## src/rtl/lane_background_painter.sv

```systemverilog
// lane_background_painter
//
// Full-screen background painter that sits upstream of the top-level pixel
// multiplexer. When asked, it sweeps every pixel of the frame exactly once.
// The sweep runs in raster order at one pixel per clock. Each pixel is given
// the piano-lane pattern: white lane fill, black lane dividers, and an
// optional coloured hit band.
//
// Optional feature macro: LANE_HIT_BAND_EN
//   defined   : rows HIT_Y..HIT_Y+HIT_H-1 are painted HIT_COL on non-divider
//               pixels.
//   undefined : no hit band logic is built, so those rows paint BG_COL.
//               HIT_Y, HIT_H and HIT_COL are still declared but have no
//               effect. Frame length and timing are the same either way.
//
// Ports
//   clk        in   1  system clock
//   resetn     in   1  synchronous active-low reset
//   enable     in   1  level request to paint; held high until completed
//   x_out      out  8  pixel x coordinate (registered)
//   y_out      out  7  pixel y coordinate (registered)
//   col_out    out  3  pixel colour (registered)
//   plot       out  1  pixel write strobe; x/y/col valid when high
//   completed  out  1  frame fully painted; never high together with plot
module lane_background_painter #(
    parameter int         SCR_W   = 160,
    parameter int         SCR_H   = 120,
    parameter int         LANE_W  = 40,
    parameter logic [2:0] BG_COL  = 3'b111,
    parameter logic [2:0] DIV_COL = 3'b000,
    parameter int         HIT_Y   = 100,
    parameter int         HIT_H   = 8,
    parameter logic [2:0] HIT_COL = 3'b001
) (
    input  logic       clk,
    input  logic       resetn,
    input  logic       enable,
    output logic [7:0] x_out,
    output logic [6:0] y_out,
    output logic [2:0] col_out,
    output logic       plot,
    output logic       completed
);

    localparam int LANE_BITS = (LANE_W > 1) ? $clog2(LANE_W) : 1;
    localparam logic [7:0]           X_LAST    = 8'(SCR_W - 1);
    localparam logic [6:0]           Y_LAST    = 7'(SCR_H - 1);
    localparam logic [LANE_BITS-1:0] LANE_LAST = LANE_BITS'(LANE_W - 1);

    typedef enum logic [1:0] {
        S_IDLE,
        S_DRAW,
        S_DONE
    } state_t;

    state_t r_state;
    state_t w_stateNext;

    // r_x/r_y hold the pixel to be plotted on the next DRAW edge.
    // r_lane tracks x mod LANE_W so the divider test needs no divider.
    logic [7:0]           r_x;
    logic [6:0]           r_y;
    logic [LANE_BITS-1:0] r_lane;

    logic [7:0]           w_pixX;
    logic [6:0]           w_pixY;
    logic [LANE_BITS-1:0] w_pixLane;
    logic [7:0]           w_advX;
    logic [6:0]           w_advY;
    logic [LANE_BITS-1:0] w_advLane;
    logic                 w_lastCol;
    logic                 w_lastRow;
    logic                 w_isDivider;
    logic                 w_inBand;
    logic [2:0]           w_pixCol;

    logic [7:0]           w_xNext;
    logic [6:0]           w_yNext;
    logic [LANE_BITS-1:0] w_laneNext;
    logic [7:0]           w_xOutNext;
    logic [6:0]           w_yOutNext;
    logic [2:0]           w_colOutNext;
    logic                 w_plotNext;
    logic                 w_completedNext;

    // The pixel being issued is (0,0) when leaving IDLE.
    // In DRAW it is the pixel held in the counters.
    always_comb begin
        w_pixX    = '0;
        w_pixY    = '0;
        w_pixLane = '0;
        if (r_state == S_DRAW) begin
            w_pixX    = r_x;
            w_pixY    = r_y;
            w_pixLane = r_lane;
        end
    end

    // Raster advance. Each wrap is an explicit compare-and-clear, so the
    // counters never run past the frame edges.
    always_comb begin
        w_lastCol = (w_pixX == X_LAST);
        w_lastRow = (w_pixY == Y_LAST);
        w_advX    = '0;
        w_advY    = w_pixY;
        w_advLane = '0;
        if (w_lastCol) begin
            w_advY = w_lastRow ? 7'd0 : (w_pixY + 7'd1);
        end else begin
            w_advX    = w_pixX + 8'd1;
            w_advLane = (w_pixLane == LANE_LAST) ? '0 : (w_pixLane + 1'b1);
        end
    end

`ifdef LANE_HIT_BAND_EN
    localparam logic [7:0] BAND_LO = 8'(HIT_Y);
    localparam logic [7:0] BAND_HI = 8'(HIT_Y + HIT_H);

    always_comb begin
        w_inBand = ({1'b0, w_pixY} >= BAND_LO) && ({1'b0, w_pixY} < BAND_HI);
    end
`else
    // The band is not built. These parameters only feed a sink so they
    // stay declared without driving anything.
    logic w_unusedBand;
    assign w_unusedBand = ^{HIT_COL, 8'(HIT_Y), 8'(HIT_H)};

    always_comb begin
        w_inBand = 1'b0;
    end
`endif

    // Colour priority: divider, then hit band, then lane fill.
    always_comb begin
        w_isDivider = (w_pixLane == LANE_LAST);
        if (w_isDivider) begin
            w_pixCol = DIV_COL;
        end else if (w_inBand) begin
            w_pixCol = HIT_COL;
        end else begin
            w_pixCol = BG_COL;
        end
    end

    // Next state and next register values.
    // Outputs are registered on the same edge as the state change. The
    // first plot therefore appears on the cycle after enable is sampled.
    always_comb begin
        w_stateNext     = r_state;
        w_xNext         = '0;
        w_yNext         = '0;
        w_laneNext      = '0;
        w_xOutNext      = x_out;
        w_yOutNext      = y_out;
        w_colOutNext    = col_out;
        w_plotNext      = 1'b0;
        w_completedNext = 1'b0;
        case (r_state)
            S_IDLE: begin
                if (enable) begin
                    w_stateNext  = S_DRAW;
                    w_plotNext   = 1'b1;
                    w_xOutNext   = w_pixX;
                    w_yOutNext   = w_pixY;
                    w_colOutNext = w_pixCol;
                    w_xNext      = w_advX;
                    w_yNext      = w_advY;
                    w_laneNext   = w_advLane;
                end
            end
            S_DRAW: begin
                if (!enable) begin
                    // Abort: counters clear so the next request restarts at (0,0).
                    w_stateNext = S_IDLE;
                end else begin
                    w_plotNext   = 1'b1;
                    w_xOutNext   = w_pixX;
                    w_yOutNext   = w_pixY;
                    w_colOutNext = w_pixCol;
                    if (w_lastCol && w_lastRow) begin
                        w_stateNext = S_DONE;
                    end else begin
                        w_xNext    = w_advX;
                        w_yNext    = w_advY;
                        w_laneNext = w_advLane;
                    end
                end
            end
            S_DONE: begin
                // Stay here while enable is high, so no repaint happens
                // until enable drops and rises again.
                if (enable) begin
                    w_completedNext = 1'b1;
                end else begin
                    w_stateNext = S_IDLE;
                end
            end
            default: begin
                w_stateNext = S_IDLE;
            end
        endcase
    end

    // State register.
    always_ff @(posedge clk) begin
        if (!resetn) begin
            r_state <= S_IDLE;
        end else begin
            r_state <= w_stateNext;
        end
    end

    // Counter and output registers.
    always_ff @(posedge clk) begin
        if (!resetn) begin
            r_x       <= '0;
            r_y       <= '0;
            r_lane    <= '0;
            x_out     <= '0;
            y_out     <= '0;
            col_out   <= '0;
            plot      <= 1'b0;
            completed <= 1'b0;
        end else begin
            r_x       <= w_xNext;
            r_y       <= w_yNext;
            r_lane    <= w_laneNext;
            x_out     <= w_xOutNext;
            y_out     <= w_yOutNext;
            col_out   <= w_colOutNext;
            plot      <= w_plotNext;
            completed <= w_completedNext;
        end
    end

endmodule

```

## config.mk

```make
export PLATFORM = asap7
export DESIGN_NAME = lane_background_painter
export DESIGN_NICKNAME = d
export VERILOG_FILES = /design/src/rtl/lane_background_painter.sv
export SDC_FILE = /design/constraint.sdc
export NUM_CORES = 1
export LEC_CHECK = 0
export ABC_AREA = 0
export BUFFER_PORTS_ARGS = -buffer_cell BUFx3_ASAP7_75t_R
export CAP_MARGIN = 20
export CORE_MARGIN = 1
export CORE_UTILIZATION = 45
export CORNER = TC
export DETAILED_ROUTE_END_ITERATION = 6
export GPL_ROUTABILITY_DRIVEN = 0
export PLACE_DENSITY = 0.65
export SLEW_MARGIN = 20
export SYNTH_ARGS = -nofsm -noshare
export SYNTH_HDL_FRONTEND = slang
export SYNTH_SLANG_ARGS = --single-unit
```

## constraint.sdc

```tcl
# times in ps, capacitances in fF
create_clock -name clk -period 350 [get_ports clk]
set_input_delay 70 -clock clk [delete_from_list [all_inputs] [get_ports clk]]
set_output_delay 70 -clock clk [all_outputs]
set_load 3 [all_outputs]
```

Word-level counts from Yosys, hierarchy flattened --
Cells that the tools add are included.
Cells by class: add/sub/neg operators 3, multiply operators 0, div/mod/pow operators 0, order comparisons 0, equality and inequality tests 8, shift-type cells 0, multiplexer cells 27, bitwise operators 0, reductions and logical operators 7
Operators by type and width (number):
- 7-bit 2-to-1 mux | 6
- 8-bit 2-to-1 mux | 5
- 6-bit 2-to-1 mux | 6
- 8-bit case mux with 2 select lines | 1
- 7-bit case mux with 2 select lines | 1
- 6-bit case mux with 2 select lines | 1
- 8-bit by 1-bit adder with 8-bit output, second input constant | 1
- 8-bit equality test, second input constant | 1
- 2-bit 2-to-1 mux | 4
- 7-bit by 1-bit adder with 7-bit output, second input constant | 1
- 7-bit equality test, second input constant | 1
- 6-bit by 1-bit adder with 6-bit output, second input constant | 1
- 6-bit equality test, second input constant | 1
- 2-bit case mux with 3 select lines | 1
- 2-bit AND reduction | 3
- 2-bit inequality test, second input constant | 2
- 3-bit 2-to-1 mux | 1
- 3-bit by 2-bit inequality test with 1-bit output, second input constant | 1
- 3-bit AND reduction | 1
- 2-bit by 1-bit equality test with 1-bit output, second input constant | 1
- 2-bit equality test, second input constant | 1
- 2-bit logical NOT | 1
- 2-bit OR reduction | 1
- 1-bit logical AND | 1
- 1-bit 2-to-1 mux | 1
Word-level totals: flip-flop bits (word level) 43, latch bits 0, memory bits (writable) 0, ROM bits 0, bits of input ports 3, logic and storage cells 54, memories kept 0

Longest topological paths before layout --
Gate-level depths: netlist of run 1.
depth in word-level cells 8, depth in mapped cells 8

Worst setup path after synthesis of run 1 --
No wires, ideal clock.
path kind flip-flop to flip-flop, start register r_x[1], end register r_y[5], setup time 20.2 ps, arrival time 288.8 ps, slack 41.1 ps, cell stages (with the launch flop) 7, path buffers 1, path through DFFHQNx1 -> OR4x1 -> OR4x1 -> BUFx6f -> OR5x1 -> XOR2x2 -> AND3x2
On the way: longest elaborated chain between the ends 6
Ends and longest elaborated chain:
- start: declaration | RTL line 61 | logic [7:0] r_x;
- start signal: assignment | RTL line 225 | r_x <= w_xNext;
- 8-bit 2-to-1 mux (*) | RTL line 92 | if (r_state == S_DRAW) begin
- 8-bit equality test (*) | RTL line 102 | w_lastCol = (w_pixX == X_LAST);
- 7-bit 2-to-1 mux / 1-bit logical AND (equally long branches) | RTL line 107, 180
- 7-bit 2-to-1 mux | RTL line 180 | if (w_lastCol && w_lastRow) begin
- 7-bit 2-to-1 mux | RTL line 172 | if (!enable) begin
- 7-bit case mux with 2 select lines (*) | RTL line 158 | case (r_state)
- end signal: assignment | RTL line 226 | r_y <= w_yNext;
- end: declaration | RTL line 62 | logic [6:0] r_y;
Every way passes the cells marked *; elsewhere a longest branch is shown, timed or not. A chain may end at the register's enable or synchronous reset.

Worst setup path after layout of run 1 --
start register r_x[3], end register r_y[5]
The elaborated chain is that of the path after synthesis.

==> results of run 1 <==
==> layout by cell type (no fill, tap or decap) <==
cell type and n:
AND3x2 4, AOI211x1 2, BUFx2 5, OR5x1 2
OAI21x1 4, INVx1 28, OAI22x1 7, BUFx10 1
NAND2x1 5, AO21x1 4, NOR2x1 4, OR4x1 10
AND2x2 8, OA21x2 5, AND3x1 11, BUFx4f 2
DFFHQNx1 41, AOI21x1 3, OR5x2 1, XNOR2x2 3
AO32x1 4, OA211x2 5, OR2x6 1, OR3x1 10
AND2x4 1, BUFx3 27, AO22x1 1, AND4x1 2
XOR2x2 7
==> routing by layer <==
layer | vias up | track usage [%] | wire (um)
M1 | 674 | - | -
M2 | 869 | 14.1 | 167
M3 | 64 | 13.0 | 227
M4 | 23 | 2.28 | 23
M5 | 0 | 2.43 | 19
M6 | 0 | 0 | 0
M7 | - | 0 | 0
==> per-stage QoR <==
step	hold WS [ps]	cells
after floorplan	51.0	185
after global placement	52.7	254
after detailed placement	52.4	254
after CTS	37.3	262
after global routing	36.7	262
final	38.9	262
==> Yosys cell counts, types with 5 or more instances <==
cell type and count:
DFFHQNx1 41, INVx1 28, AND3x1 11, OR3x1 10
OR4x1 10, AND2x2 8, BUFx2 7, OAI22x1 7
XOR2x2 7, NAND2x1 5, OA211x2 5, OA21x2 5
==> how the worst max path moves through the flow <==
stage	cells after the start	slack, ps	startpoint	to
floorplan	6	41	r_x[1]	r_y[5]
global placement	5	41	r_x[3]	r_y[5]
detailed placement	5	37	r_x[3]	r_y[5]
CTS	5	36	r_x[3]	r_y[5]
global route	5	27	r_x[3]	r_y[5]
finish	5	36	r_x[3]	r_y[5]
==> worst max-delay path, delay by kind of cell, from the launching register on <==
family        cells  cell delay, ps
simple gates      4             200
flops             1              68
xor+xnor          1              36
==> sequential cells by signal (all words and copies together), names as in the netlist <==
signal	cells
r_y	7
r_state	2
x_out	8
r_lane	6
r_x	8
y_out	7
plot	1
completed	1
col_out	1
==> area by class of cell <==
| type | count | area, sq um |
|---|---|---|
| Fill cell | 283 | 25.7 |
| Timing Repair Buffer | 27 | 2.36 |
| Inverter | 28 | 1.22 |
| Multi-Input combinational cell | 104 | 11.5 |
| Sequential cell | 41 | 12.0 |
| Clock buffer | 8 | 0.802 |
| Tap cell | 54 | 1.57 |
==> cells by family after synthesis <==
kind of cell	Yosys count	share of synthesized area [%]
buf+inv	40	9.82
compound gates	35	16.3
simple gates	59	21.7
flops	41	46.0
xor+xnor	10	6.17
==> power by group through the flow <==
stage / Combinational (mW) / Clock (mW) / Sequential, mW
after floorplan: 0.0107 / 0 / 0.145
after global placement: 0.0129 / 0 / 0.145
after detailed placement: 0.0131 / 0 / 0.146
after CTS: 0.0131 / 0.0825 / 0.139
after global routing: 0.0137 / 0.0861 / 0.139
final: 0.0131 / 0.0812 / 0.139
==> out/summary.txt, run 1 <==
outcome = completed
Pwr Density = 7940 mW/mm^2
Clk network pwr share = 34.8%
Root Buffer Master = BUFx2
core box area = 55.1 sq um
syn_area_per_cell = 0.140 sq um
most used cell, CP = OR4x1
clk buf depth = 2
first-pass GRT wire length = 754 um
Vias/cell = 6.22
Synth area leader = DFFHQNx1
DRT iter0 DRCs = 20
launch point of the worst reg-to-reg path = r_x[3]
drt total wl = 437 um
Slew HR = 70.2%
worst reg2reg setup slack = 36 ps
clk sinks = 41
cts repair resizes = 0
Final Hold Fails = 0
Die X = 9.60 um
CP Capture Type = flip-flop
Max Fclk = 3.19 GHz
Routed Antenna Nets = 0
Worst Hold End = y_out[3]
Arr. time, crit path = 356 ps
critical path, cell by cell = OR4x1, OR4x1, OR5x1, XOR2x2, AND3x2
depth of the most critical reg-to-reg path = 5
I/O Pins = 23
Sw Ratio = 22.9%
final core occ = 53.3%
CTS tree = done
CTS Hold Bufs = 0
CP startpoint kind = flip-flop
Clk pin slew, worst setup/hold paths = 38 ps
Synth area leaders = DFFHQNx1 (46%), INVx1 (4.7%), XOR2x2 (4.3%)
Area Growth Syn to Fin = 13.1%
Final Cycle Share = 89.6%
ys flop type = DFFHQNx1
max_cap viols = 0
Crit Path Category = flip-flop to flip-flop
wire per inst = 1.67 um
worst vdd ir = 1760 uV
H-tree Lvls = 2
Leakage = 27.2 nW
Worst path slowest cell = DFFHQNx1
TritonCTS Buffers = 5
internal power = 0.180 mW
yosys warns = 1
setup tns final = 0 ps
Seq pwr share = 59.6%
total power = 0.233 mW
initial core utilization = 47.1%
Slew Viols, Final = 0
GR Overflow Total = 0
port bufs = 22
Yosys cell types = 29
Clk Latency, worst-skew pair = 54 ps
#FFs+latches synth = 41
worst setup margin = 36.2 ps
std cell rows = 27
critical path fanouts, max = 9
RSZ-0062 raised after global routing = no
number of global-route vias before repair = 1631
Synth Cell Area = 26.0 sq um
Sw Pwr = 0.0535 mW
syn_nets = 188
Die Ht = 9.60 um
NumNets Final = 210
Final min period = 314 ps
DRT Pass-1 Iters = 3
CP required = 392 ps
worst slew pin tran = 95.3 ps
Hold Path Class = input port to flip-flop
Mapped Cells = 185
Hold Crit Depth = 2
Total GRT Usage = 6.53%
design area = 29.4 sq um
hold path startpoint = resetn
drc violations = 0
largest net degree at the start of global routing = 14
DIE AREA = 92.1 sq um
share of cells above drive strength 1 = 33.7%
HPWL after detailed placement = 329 um
logic gate share of total power = 5.6%
Placement Cell Area = 28.6 sq um
worst slack at placement = 37.0 ps
R2R Path End = r_y[5]
Layout Skew = 5.40 ps
post-synthesis sequential area ratio = 46.0%
vias after detailed routing = 1630
CP peak stage delay = 68 ps
n_diodes = 0
post-CTS setup buffers = 0
Synth async-reset ratio = 0%
post-synth top area share = 46.0%
final setup vio count = 0
Note: power is estimated with default switching activity, not from simulation.
==> inputs of run 2 (changes only) <==
- CORE_UTILIZATION: 45 -> 50
- PLACE_DENSITY: 0.65 -> 0.71
- SKIP_CTS_REPAIR_TIMING: unset -> 1
==> run 2 against run 1 <==
Compared with the run above:
- clock power is 1% higher
- global-route usage is 0.28 points higher
- count of clock-buffer cells in the layout stayed put
- via count is 1.8% higher
- clock skew is 0.83 ps lower
- setup slack worse by 1.9 ps
- critical path depth stayed put
==> out/summary.txt, run 2 (synthesis gave the netlist of run 1 again) <==
outcome = completed
launch point of the worst reg-to-reg path = r_x[3]
Die X = 9.21 um
core box area = 50.4 sq um
depth of the most critical reg-to-reg path = 5
clk sinks = 41
n_diodes = 0
Worst Hold End = y_out[3]
hold path startpoint = resetn
port bufs = 22
CP required = 396 ps
Max Fclk = 3.17 GHz
Final Hold Fails = 0
Sw Pwr = 0.0543 mW
Total GRT Usage = 6.80%
drc violations = 0
CP Launch Point = r_x[3]
CP startpoint kind = flip-flop
Hold Path Class = input port to flip-flop
leading cell type in the layout, fill and taps excluded = DFFHQNx1
worst slew pin tran = 98.7 ps
DRT Pass-1 Iters = 3
Root Buffer Master = BUFx2
Final Cycle Share = 90.2%
Vias/cell = 6.41
worst vdd ir = 1580 uV
number of global-route vias before repair = 1595
GR Overflow Total = 0
commonest cells after routing, fill and taps aside = DFFHQNx1 (41), INVx1 (28), BUFx3 (26)
H-tree Lvls = 2
TritonCTS Buffers = 5
Clk network pwr share = 35.1%
Seq pwr share = 59.6%
internal power = 0.180 mW
NumNets Final = 209
Slew HR = 69.2%
Die Ht = 9.21 um
CP Capture Type = flip-flop
Clk Latency, worst-skew pair = 54 ps
clk buf depth = 2
R2R Path End = r_y[5]
Routed Antenna Nets = 0
CTS tree = done
Clk pin slew, worst setup/hold paths = 38 ps
critical path fanouts, max = 9
worst reg2reg setup slack = 34 ps
Sw Ratio = 23.2%
vias after detailed routing = 1660
drt total wl = 435 um
max_cap viols = 0
final setup vio count = 0
wire per inst = 1.68 um
DIE AREA = 84.8 sq um
share of cells above drive strength 1 = 33.3%
Area Growth Syn to Fin = 12.6%
largest net degree at the start of global routing = 14
total power = 0.234 mW
Hold Crit Depth = 2
Arr. time, crit path = 362 ps
std cell rows = 26
Pwr Density = 8000 mW/mm^2
Layout Skew = 4.57 ps
setup tns final = 0 ps
Fillers = 232
Final min period = 316 ps
HPWL after detailed placement = 317 um
I/O Pins = 23
Top Registers = r_x (8), x_out (8)
Crit Path Category = flip-flop to flip-flop
first-pass GRT wire length = 744 um
RSZ-0062 raised after global routing = no
initial core utilization = 51.5%
Leakage = 27.0 nW
DRT iter0 DRCs = 41
logic gate share of total power = 5.3%
Slew Viols, Final = 0
[run 2: per-stage QoR]
step	util (%)	instances	cell area (sq um)	hold WS [ps]	setup slack (ps)
after CTS	58.0	259	29.2	37.2	36.4
final	58.0	259	29.2	38.6	34.3
after global placement	56.4	251	28.4	52.6	39.9
after detailed placement	56.4	251	28.4	52.7	34.9
after floorplan	-	185	26.0	51.0	41.1
after global routing	58.0	259	29.2	34.6	29.1
[run 2: worst max-delay path by stage]
stage | end | slack [ps] | cells past startpoint
floorplan | r_y[5] | 41 | 6
CTS | r_y[5] | 36 | 5
global placement | r_y[5] | 40 | 5
detailed placement | r_y[5] | 35 | 5
global route | r_y[5] | 29 | 5
finish | r_y[5] | 34 | 5
[run 2: layout make-up]
cell class	count	area (sq um)	area share [%]
clock buffer	8	0.802	2.74
inverter	28	1.22	4.19
multi-input combinational	104	11.5	39.2
sequential	41	12.0	40.9
tap	52	1.52	5.18
timing repair buffer	26	2.27	7.78
[run 2: power groups by stage]
stage	sequential, mW	combinational [mW]	clock (mW)
finish	0.140	0.0124	0.0821
global route	0.140	0.0130	0.0872
CTS	0.140	0.0124	0.0828
detailed placement	0.146	0.0124	0
global placement	0.146	0.0123	0
floorplan	0.145	0.0107	0
[run 2: routing by layer]
metal	wire [um]	global-route usage, %	up-vias
M4	34	2.66	18
M6	0	0	0
M2	177	15.0	889
M3	210	13.2	81
M5	13	2.24	0
M1	-	-	672
M7	0	0	-
[run 2: critical path, stage by stage (launching register included)]
cell and delay (ps):
DFFHQNx1 68, OR4x1 51, OR4x1 68, OR5x1 57, XOR2x2 36, AND3x2 27
==> inputs of run 3 (changes only) <==
- PLACE_DENSITY: 0.71 -> unset
- PLACE_DENSITY_LB_ADDON: unset -> 0.15
==> run 3 against run 2 <==
Compared with the run above:
- critical path depth unchanged
- cell area unchanged
- die area unchanged
- setup slack got worse by 0.74 ps
- sequential share of layout area unchanged
- clock power decreased by 0.9%
- sequential power about the same
- critical endpoint unchanged
- largest cell class unchanged
==> out/summary.txt, run 3 (synthesis gave the netlist of run 1 again) <==
Clk pin slew, worst setup/hold paths = 37 ps
clk sinks = 41
HPWL after detailed placement = 312 um
Clk Latency, worst-skew pair = 53 ps
worst slack at placement = 36.8 ps
CP startpoint kind = flip-flop
CP required = 392 ps
worst setup margin = 33.6 ps
share of cells above drive strength 1 = 33.3%
GR Overflow Total = 0
Layout Skew = 4.36 ps
Hold Path Class = input port to flip-flop
H-tree Lvls = 2
final setup vio count = 0
Slew HR = 68.8%
CTS tree = done
drc violations = 0
launch point of the worst reg-to-reg path = r_x[3]
Hold Crit Depth = 2
Arr. time, crit path = 359 ps
Routed Antenna Nets = 0
worst vdd ir = 1440 uV
RSZ-0062 raised after global routing = no
Seq pwr share = 59.8%
first-pass GRT wire length = 715 um
Sw Ratio = 23.0%
outcome = completed
Max Fclk = 3.16 GHz
number of global-route vias before repair = 1587
Sw Pwr = 0.0536 mW
Vias/cell = 6.39
I/O Pins = 23
Worst Hold End = completed
leading cell type in the layout, fill and taps excluded = DFFHQNx1
Total GRT Usage = 6.53%
Final Cycle Share = 90.4%
worst slew pin tran = 100 ps
Die X = 9.21 um
vias after detailed routing = 1654
largest net degree at the start of global routing = 14
worst reg2reg setup slack = 34 ps
drt total wl = 429 um
wire per inst = 1.66 um
NumNets Final = 209
internal power = 0.180 mW
TritonCTS Buffers = 5
Final Hold Fails = 0
critical path fanouts, max = 9
CP Capture Type = flip-flop
core box area = 50.4 sq um
Crit Path Category = flip-flop to flip-flop
commonest cells after routing, fill and taps aside = DFFHQNx1 (41), INVx1 (28), BUFx3 (26)
R2R Path End = r_y[5]
Fillers = 265
DIE AREA = 84.8 sq um
depth of the most critical reg-to-reg path = 5
std cell rows = 26
DRT iter0 DRCs = 32
Slew Viols, Final = 0
Area Growth Syn to Fin = 12.6%
max_cap viols = 0
Top Registers = r_x (8), x_out (8)
Clk network pwr share = 34.9%
DRT Pass-1 Iters = 3
Final min period = 316 ps
initial core utilization = 51.5%
setup tns final = 0 ps
Root Buffer Master = BUFx2
worst hold slack = 36.4 ps
final core occ = 58.0%
clk buf depth = 2
Die Ht = 9.21 um
hold path startpoint = enable
Pwr Density = 7980 mW/mm^2
n_diodes = 0
port bufs = 22
logic gate share of total power = 5.3%
Leakage = 27.0 nW
run 3: cell counts in the layout (fill, tap and decap cells not counted):
Identical to the previous run, type by type.
run 3: worst max path at each step:
stage / startpoint / to / depth (start not counted)
finish: r_x[3] / r_y[5] / 5
global placement: r_x[3] / r_y[5] / 5
floorplan: r_x[1] / r_y[5] / 6
CTS: r_x[3] / r_y[5] / 5
detailed placement: r_x[3] / r_y[5] / 5
global route: r_x[3] / r_y[5] / 5
run 3: per-stage QoR:
stage	power, mW	instance area [sq um]	std cells
final	0.233	29.2	259
after global routing	0.239	29.2	259
after CTS	0.234	29.2	259
after detailed placement	0.158	28.4	251
after global placement	0.158	28.4	251
after floorplan	0.156	26.0	185
run 3: area by class of cell:
cell class / instances / area, sq um / share of cell area [%]
Inverter: 28 / 1.22 / 4.19
Tap cell: 52 / 1.52 / 5.18
Timing Repair Buffer: 26 / 2.27 / 7.78
Sequential cell: 41 / 12.0 / 40.9
Clock buffer: 8 / 0.802 / 2.74
Multi-Input combinational cell: 104 / 11.5 / 39.2
run 3: layer usage:
layer	vias up	GRT usage [%]	routed length, um
M7	-	0	0
M6	0	0	0
M5	0	2.53	16
M4	18	2.85	31
M3	67	12.8	214
M2	897	13.7	166
M1	672	-	-
run 3: power groups by stage:
stage	Sequential [mW]	Combinational, mW	Clock (mW)
after floorplan	0.145	0.0107	0
after global placement	0.146	0.0124	0
after detailed placement	0.146	0.0125	0
after CTS	0.140	0.0125	0.0819
after global routing	0.140	0.0130	0.0862
final	0.140	0.0124	0.0814
run 3: critical path, stage by stage, from the launching register on:
cell      delay, ps
DFFHQNx1         68
OR4x1            50
OR4x1            67
OR5x1            56
XOR2x2           36
AND3x2           27
